## config.mk

```make
export PLATFORM = asap7
export DESIGN_NAME = stream_window_loader
export DESIGN_NICKNAME = d
export VERILOG_FILES = /design/src/rtl/stream_window_loader.sv
export SDC_FILE = /design/constraint.sdc
export NUM_CORES = 1
export LEC_CHECK = 0
export BUFFER_PORTS_ARGS = -buffer_cell BUFx4_ASAP7_75t_R
export CORE_ASPECT_RATIO = 0.8
export CORE_MARGIN = 1.5
export CORE_UTILIZATION = 26
export CORNER = TC
export DETAILED_ROUTE_END_ITERATION = 10
export HOLD_SLACK_MARGIN = 15.0
export PLACE_DENSITY = 0.43
export SLEW_MARGIN = 10
export SYNTH_ARGS = -nofsm -noshare
export SYNTH_HDL_FRONTEND = slang
export SYNTH_SLANG_ARGS = --single-unit
```

## constraint.sdc

```tcl
# times in ps, capacitances in fF
create_clock -name clk -period 680 [get_ports clk]
set_input_delay 0 -clock clk [delete_from_list [all_inputs] [get_ports clk]]
set_output_delay 0 -clock clk [all_outputs]
set_load 1 [all_outputs]
```

## src/rtl/stream_window_loader.sv

```systemverilog
// ============================================================================
// stream_window_loader : NxN sliding-window extractor over a raster pixel stream
// rev 1.0
// ============================================================================
`default_nettype none

module stream_window_loader #(
   parameter  int IMAGE_WIDTH  = 5,
   parameter  int IMAGE_HEIGHT = 5,
   parameter  int N            = 3,
   parameter  int CHANNELS     = 1,
   parameter  int DATA_W       = 8,
   parameter  int STRIDE       = 1,
   localparam int PIX_W        = CHANNELS * DATA_W,
   localparam int WIN_W        = N * N * PIX_W,
   localparam int ROW_W        = (IMAGE_HEIGHT > 1) ? $clog2(IMAGE_HEIGHT) : 1,
   localparam int COL_W        = (IMAGE_WIDTH  > 1) ? $clog2(IMAGE_WIDTH)  : 1
) (
   input  logic             clk,
   input  logic             rst,
   input  logic             s_valid,
   output logic             s_ready,
   input  logic [PIX_W-1:0] s_data,
   output logic             m_valid,
   input  logic             m_ready,
   output logic [WIN_W-1:0] m_window,
   output logic [ROW_W-1:0] m_row,
   output logic [COL_W-1:0] m_col,
   output logic             frame_done
);

   localparam int NL     = N - 1;
   localparam int SLOT_W = (NL > 1) ? $clog2(NL) : 1;
   localparam int PH_W   = (STRIDE > 1) ? $clog2(STRIDE) : 1;

   localparam logic [ROW_W-1:0]  ROW_LAST  = ROW_W'(IMAGE_HEIGHT - 1);
   localparam logic [ROW_W-1:0]  ROW_FIRST = ROW_W'(N - 1);
   localparam logic [COL_W-1:0]  COL_LAST  = COL_W'(IMAGE_WIDTH - 1);
   localparam logic [COL_W-1:0]  COL_FIRST = COL_W'(N - 1);
   localparam logic [SLOT_W-1:0] SLOT_LAST = SLOT_W'(NL - 1);
   localparam logic [PH_W-1:0]   PH_LAST   = PH_W'(STRIDE - 1);

   typedef logic [PIX_W-1:0] pix_t;

   logic [ROW_W-1:0]  row_q, row_d;
   logic [COL_W-1:0]  col_q, col_d;
   logic [SLOT_W-1:0] slot_q, slot_d;
   logic [PH_W-1:0]   row_ph_q, row_ph_d;
   logic [PH_W-1:0]   col_ph_q, col_ph_d;
   logic              frame_done_q, frame_done_d;
   logic              m_valid_q, m_valid_d;
   logic [WIN_W-1:0]  m_window_q, m_window_d;
   logic [ROW_W-1:0]  m_row_q, m_row_d;
   logic [COL_W-1:0]  m_col_q, m_col_d;
   logic [WIN_W-1:0]  win_q, win_d;

   pix_t              lb_mem [NL][IMAGE_WIDTH];
   pix_t              col_pix [N];
   logic [SLOT_W:0]   rd_slot [NL];
   logic              accept;
   logic              win_hit;

   assign s_ready = !m_valid_q || m_ready;
   assign accept  = s_valid && s_ready;

   // Current row r lives in slot r mod (N-1); the older rows sit in the slots behind it.
   always_comb begin
      for (int k = 0; k < NL; k++) begin
         rd_slot[k] = {1'b0, slot_q} + (SLOT_W+1)'(NL - 1 - k);
         if (rd_slot[k] >= (SLOT_W+1)'(NL)) begin
            rd_slot[k] = rd_slot[k] - (SLOT_W+1)'(NL);
         end
         col_pix[NL-1-k] = lb_mem[rd_slot[k][SLOT_W-1:0]][col_q];
      end
      col_pix[N-1] = s_data;
   end

   always_comb begin
      win_d = win_q;
      if (accept) begin
         for (int i = 0; i < N; i++) begin
            for (int j = 0; j < N - 1; j++) begin
               win_d[(i*N+j)*PIX_W +: PIX_W] = win_q[(i*N+j+1)*PIX_W +: PIX_W];
            end
            win_d[(i*N+N-1)*PIX_W +: PIX_W] = col_pix[i];
         end
      end
   end

   // Stale rows from a previous frame are never emitted: the row gate needs N-1 fresh rows first.
   assign win_hit = accept && (row_q >= ROW_FIRST) && (col_q >= COL_FIRST) &&
                    (row_ph_q == '0) && (col_ph_q == '0);

   always_comb begin
      row_d        = row_q;
      col_d        = col_q;
      slot_d       = slot_q;
      row_ph_d     = row_ph_q;
      col_ph_d     = col_ph_q;
      frame_done_d = 1'b0;
      m_valid_d    = m_valid_q;
      m_window_d   = m_window_q;
      m_row_d      = m_row_q;
      m_col_d      = m_col_q;

      if (accept) begin
         if (col_q == COL_LAST) begin
            col_d    = '0;
            col_ph_d = '0;
            if (row_q == ROW_LAST) begin
               row_d        = '0;
               row_ph_d     = '0;
               slot_d       = '0;
               frame_done_d = 1'b1;
            end else begin
               row_d  = row_q + 1'b1;
               slot_d = (slot_q == SLOT_LAST) ? '0 : slot_q + 1'b1;
               if (row_q >= ROW_FIRST) begin
                  row_ph_d = (row_ph_q == PH_LAST) ? '0 : row_ph_q + 1'b1;
               end else begin
                  row_ph_d = '0;
               end
            end
         end else begin
            col_d = col_q + 1'b1;
            if (col_q >= COL_FIRST) begin
               col_ph_d = (col_ph_q == PH_LAST) ? '0 : col_ph_q + 1'b1;
            end else begin
               col_ph_d = '0;
            end
         end
      end

      if (win_hit) begin
         m_valid_d  = 1'b1;
         m_window_d = win_d;
         m_row_d    = row_q - ROW_FIRST;
         m_col_d    = col_q - COL_FIRST;
      end else if (m_ready) begin
         m_valid_d  = 1'b0;
      end
   end

   always_ff @(posedge clk) begin
      if (rst) begin
         row_q        <= '0;
         col_q        <= '0;
         slot_q       <= '0;
         row_ph_q     <= '0;
         col_ph_q     <= '0;
         frame_done_q <= 1'b0;
         m_valid_q    <= 1'b0;
         m_window_q   <= '0;
         m_row_q      <= '0;
         m_col_q      <= '0;
      end else begin
         row_q        <= row_d;
         col_q        <= col_d;
         slot_q       <= slot_d;
         row_ph_q     <= row_ph_d;
         col_ph_q     <= col_ph_d;
         frame_done_q <= frame_done_d;
         m_valid_q    <= m_valid_d;
         m_window_q   <= m_window_d;
         m_row_q      <= m_row_d;
         m_col_q      <= m_col_d;
      end
   end

   always_ff @(posedge clk) begin
      win_q <= win_d;
      if (accept) begin
         lb_mem[slot_q][col_q] <= s_data;
      end
   end

   assign m_valid    = m_valid_q;
   assign m_window   = m_window_q;
   assign m_row      = m_row_q;
   assign m_col      = m_col_q;
   assign frame_done = frame_done_q;

endmodule

`default_nettype wire

```

==> results of run 1 <==
critical path, stage by stage, from the launching register on:
cell and delay [ps]:
DFFHQNx1 64, OAI21x1 15, BUFx6f 37, AO221x2 106, BUFx6f 56, OR3x1 41
OA21x2 19, NOR2x1 11
cell type report:
cell class	instances	area (um^2)	share of cell area
Multi-Input combinational cell	736	73.8	0.424
Sequential cell	240	70.0	0.402
Timing Repair Buffer	145	13.7	0.0786
Tap cell	201	5.86	0.0336
Clock buffer	19	5.29	0.0304
Inverter	108	4.80	0.0275
Clock inverter	6	0.758	0.00435
per-layer routing:
layer | global-route usage | routed length [um]
M2 | 0.158 | 1890
M3 | 0.111 | 1700
M4 | 0.0152 | 212
M5 | 0.00963 | 82
M6 | 0 | 0
M7 | 0 | 0
cell usage after synthesis (all sizes together):
cell type  instances
DFFHQN           240
NAND2            203
INV              108
AO21              97
BUF               96
AND2              73
OA211             66
NOR2              62
OA21              53
AOI21             51
AND3              24
OR2               19
OAI21             16
OAI22             16
AO33              15
AOI221            14
AO32              13
OR3                6
OA31               2
OR4                2
XNOR2              2
AND4               1
AO221              1
path summary, 6_finish.rpt:
| check | startpoint | end | slack, ps | cells after the start |
|---|---|---|---|---|
| worst max-delay path | m_valid | m_row[2] | 271 | 7 |
| worst min-delay path | s_data[3] | lb_mem[0][35] | 20 | 5 |
| worst max register to register | m_valid | m_row[2] | 271 | 7 |
| worst min register to register | win_q[3] | win_q[3] | 50 | 1 |
logic make-up (layout without fill, tap and decap cells):
| group | count (synthesis) | count (layout) |
|---|---|---|
| DFF | 240 | 240 |
| AOI/OAI and AO/OA | 344 | 344 |
| buffers and inverters | 204 | 278 |
| and+or+nand+nor | 390 | 390 |
| xor gates and xnor gates | 2 | 2 |
power by group through the flow:
stage               registers (mW)  clock network (mW)  logic (mW)
floorplan                    0.538                   0       0.138
global placement             0.545                   0       0.150
finish                       0.530               0.327       0.155
global route                 0.532               0.345       0.164
CTS                          0.531               0.333       0.156
detailed placement           0.545                   0       0.150
flip-flops by register name, summed over array words and instances, names as in the netlist, named ones only:
| signal | flops |
|---|---|
| col_q | 3 |
| frame_done | 1 |
| lb_mem | 80 |
| m_col | 3 |
| m_row | 3 |
| m_valid | 1 |
| m_window | 72 |
| row_q | 3 |
| slot_q | 1 |
| win_q | 72 |
==> flow_metrics.tcl, run 1 <==
set metrics [dict create \
    dp_slack_ps 271 \
    skew_ps 7.83 \
    wire_per_inst_um 2.67 \
    synth_comb_area_leader "compound AO/OA/AOI/OAI gates" \
    swShare 0.267 \
    die-width_um 30.5 \
    synth-compound-area-share 0.248 \
    synth-seq-cells 240 \
    synthAdderAreaFrac 0 \
    final_core_util 0.294 \
    setup_slack_ps 271 \
    synth_cells 1180 \
    power.share.clock 0.323 \
    dr_total_vias 10246 \
    yosysWarnings 1 \
    p_per_area_nw_per_um2 5810 \
    synthSimpleGateAreaFrac 0.220 \
    detail-route-antenna-nets 0 \
    cts_sinks 240 \
    critPathLaunchType "register" \
    cts_hold_buf 42 \
    postCtsSetupBuffers 0 \
    place.gp.congestion 0.531 \
    grt_max_degree 76 \
    dieHeight_um 25.0 \
    irDropWorstVdd_uv 3050 \
    grt_pass1_vias 9318 \
    total_power_mw 1.01 \
    min_period_over_period 0.601 \
    final_common_cell "DFFHQNx1" \
    synth_top_area_frac 0.445 \
    cts_tree "done" \
    portBuffers 92 \
    yosys.cell_types.count 32 \
    core_um2 593 \
    syn_nets 1192 \
    worstPathRequired_ps 747 \
    grt_pass1_wl_um 5720 \
    hp-class "input pin to register" \
    crit_fanout 58 \
    fin_crit_ps 409 \
    max_clock_freq_mhz 2450 \
    core.rowCount 80 \
    p_int_mw 0.742 \
    synth_seq_area_share 0.445 \
    placed_area_um2 165 \
    hold_ws_ps 19.9 \
    design_area_um2 174 \
    cp.arrival_ps 476 \
    avgSynthCellArea_um2 0.133 \
    rsz0062_at_grt "false" \
    drtIter0Drc 228 \
    io_pins 93 \
    clock_latency_ps 85 \
    tns_ps 0 \
    post-route-drc-count 0 \
    clk_pin_slew_ps 19 \
    end_kind "register" \
    clk_path_buf_depth 3 \
    fill_cells 2677 \
    fin_nets 1258 \
    slew_headroom 0.255 \
    cts_made_buffers 15 \
    final_cell_mix "DFFHQNx1 (238), NAND2x1 (201), INVx1 (103)" \
    yosys-top-cells-area "DFFHQNx1 (45%), NAND2x1 (11%), AO21x1 (5.2%)" \
    setup_viol 0 \
    hpwl_um 2460 \
    cts-resized-gates 0 \
    hold_violations 0 \
    grt.total_usage 0.0602 \
    synth_area_um2 157 \
    grt_overflow 0 \
    tightest_slew_ps 238 \
    synth.largest_area_cell "DFFHQNx1" \
    antenna_cells 0 \
    htree_levels 1 \
    criticalPathCategory "register to register" \
    synth_xor_area_frac 0.00204 \
    final_cells 1455 \
    design.die.area_um2 762 \
    drt_wl_total_um 3880 \
    post-place-cells 1387 \
    initial_core_util 0.265 \
    outcome "finished clean" \
    power_frac_comb 0.153 \
    cts-root-buf "BUFx8" \
    p_leak_nw 166 \
    finalMaxSlewViolations 0 \
    drive_gt1_frac 0.331 \
    areaGrowthSynthToFinish_pct 10.9 \
    vias_per_cell 7.04 \
    dr.pass1.iters 4 \
    maxCapViolCount 0 \
    p_sw_mw 0.270 \
    seq_power_share 0.524 \
]
Power figures use the tool's default switching activity.
==> run 2, diff against run 1 <==
Clock period 680 ps to 427 ps, I/O delays scaled along.
==> run 2 against run 1 <==
- clock-buffer cell count is 3 higher
- critical path type unchanged
- highest routed layer unchanged
- register-to-register slack got worse by 180 ps
- combinational power up 62%
- sequential power up 60%
- power rose by 60%
- critical endpoint is now lb_mem[1][19]
==> flow_metrics.tcl, run 2 (synthesized netlist as in run 1, its figures left out) <==
set metrics [dict create \
    outcome "finished clean" \
    setup_viol 0 \
    rr_worst_depth 7 \
    dr_total_vias 10456 \
    areaGrowthSynthToFinish_pct 11.6 \
    final_cell_mix "DFFHQNx1 (238), NAND2x1 (201), INVx1 (103)" \
    wire_per_inst_um 2.63 \
    dr.pass1.iters 3 \
    clk_pin_slew_ps 18 \
    ff2ff_setup_slack_ps 88 \
    cts_tree "done" \
    post-route-drc-count 0 \
    clk_path_buf_depth 3 \
    drtIter0Drc 169 \
    hp-class "input pin to register" \
    criticalPathCategory "register to register" \
    grt_pass1_vias 9364 \
    grt_max_degree 73 \
    hpwl_um 2590 \
    grt_pass1_wl_um 5690 \
    skew_ps 6.91 \
    fin_crit_ps 339 \
    hold_depth 5 \
    dieHeight_um 25.0 \
    crit_fanout 13 \
    rr_endpoint "lb_mem[1][19]" \
    design.die.area_um2 762 \
    tightest_slew_ps 187 \
    finalMaxSlewViolations 0 \
    fin_nets 1271 \
    largest_register_ffs 80 \
    tns_ps 0 \
    min_period_over_period 0.795 \
    die-width_um 30.5 \
    fill_cells 2725 \
    htree_levels 1 \
    grt.total_usage 0.0598 \
    maxCapViolCount 0 \
    drive_gt1_frac 0.337 \
    core.rowCount 80 \
    detail-route-antenna-nets 0 \
    cts_sinks 240 \
    dp_slack_ps 110 \
    place.gp.congestion 0.549 \
    rsz0062_at_grt "false" \
    clock_latency_ps 84 \
    r2r_start "m_valid" \
    end_kind "register" \
    p_per_area_nw_per_um2 9240 \
    irDropWorstVdd_uv 4320 \
    initial_core_util 0.265 \
    postCtsSetupBuffers 0 \
    p_leak_nw 169 \
    hold_violations 0 \
    core_um2 593 \
    setup_slack_ps 87.6 \
    io_pins 93 \
    hold_start "s_data[4]" \
    portBuffers 92 \
    slew_headroom 0.415 \
    critPathLaunchType "register" \
    antenna_cells 0 \
    cp.arrival_ps 417 \
    drt_wl_total_um 3860 \
    cts_made_buffers 15 \
    min_delay_worst_endpoint "lb_mem[0][4]" \
    max_clock_freq_mhz 2950 \
    vias_per_cell 7.13 \
    cts-root-buf "BUFx8" \
    top_register "lb_mem" \
    final_common_cell "DFFHQNx1" \
    final_core_util 0.296 \
    worstPathRequired_ps 505 \
    grt_overflow 0 \
]
==> run 2: changes by cell type in the layout (fill, tap and decap cells not counted), moves of 2 or more <==
cell,before,now
BUFx3,5,18
BUFx10,2,4
BUFx2,44,42
INVx3,3,1
BUFx4f,0,3
==> run 2: worst max path at each step <==
stage               cells past startpoint             to     from
floorplan                               8  lb_mem[1][29]  m_valid
global placement                        5  lb_mem[1][26]  m_valid
detailed placement                      5  lb_mem[1][25]  m_valid
CTS                                     7  lb_mem[1][19]  m_valid
global route                            7  lb_mem[1][19]  m_valid
finish                                  7  lb_mem[1][19]  m_valid
==> run 2: through the flow <==
stage | hold slack, ps | power, mW | instance area, um^2 | std cells
6_report | 19.9 | 1.62 | 175 | 1466
3_5_place_dp | 44.5 | 1.11 | 166 | 1401
3_3_place_gp | 45.0 | 1.11 | 166 | 1401
2_1_floorplan | 10.3 | 1.08 | 157 | 1180
4_1_cts | 16.8 | 1.63 | 175 | 1466
5_1_grt | 16.1 | 1.66 | 175 | 1466
==> run 2: layout make-up <==
cell class                 count  area (um^2)  area share
multi-input combinational    736         73.8       0.421
sequential                   240         70.0       0.399
timing repair buffer         158         15.0      0.0853
tap                          201         5.86      0.0334
clock buffer                  22         5.77      0.0329
inverter                     108         4.80      0.0274
clock inverter                 1       0.0729    0.000416
==> run 2: layer usage <==
layer / wire length (um) / up-vias / track usage
M1: - / 4063 / -
M2: 1890 / 5926 / 0.159
M3: 1680 / 373 / 0.109
M4: 195 / 94 / 0.0132
M5: 93 / 0 / 0.0110
M6: 0 / 0 / 0
M7: 0 / - / 0
==> run 2: what timing repair did <==
action,in CTS,in global routing
gates resized for setup,0,0
hold endpoints to repair,143,0
hold buffers,42,0
==> run 2: power breakdown <==
part           total [mW]  leakage, nW  switching, mW  internal, mW
Sequential          0.846         53.5         0.0644         0.781
Clock               0.522         8.98          0.238         0.284
Combinational       0.251          107          0.121         0.131
==> run 2: critical path, cell delays in order (launching register included) <==
cell and delay [ps]:
DFFHQNx1 64, OA21x2 61, AND2x4 44, AND3x1 68, BUFx6f 38, NOR2x1 11, AO21x1 23, BUFx2 18
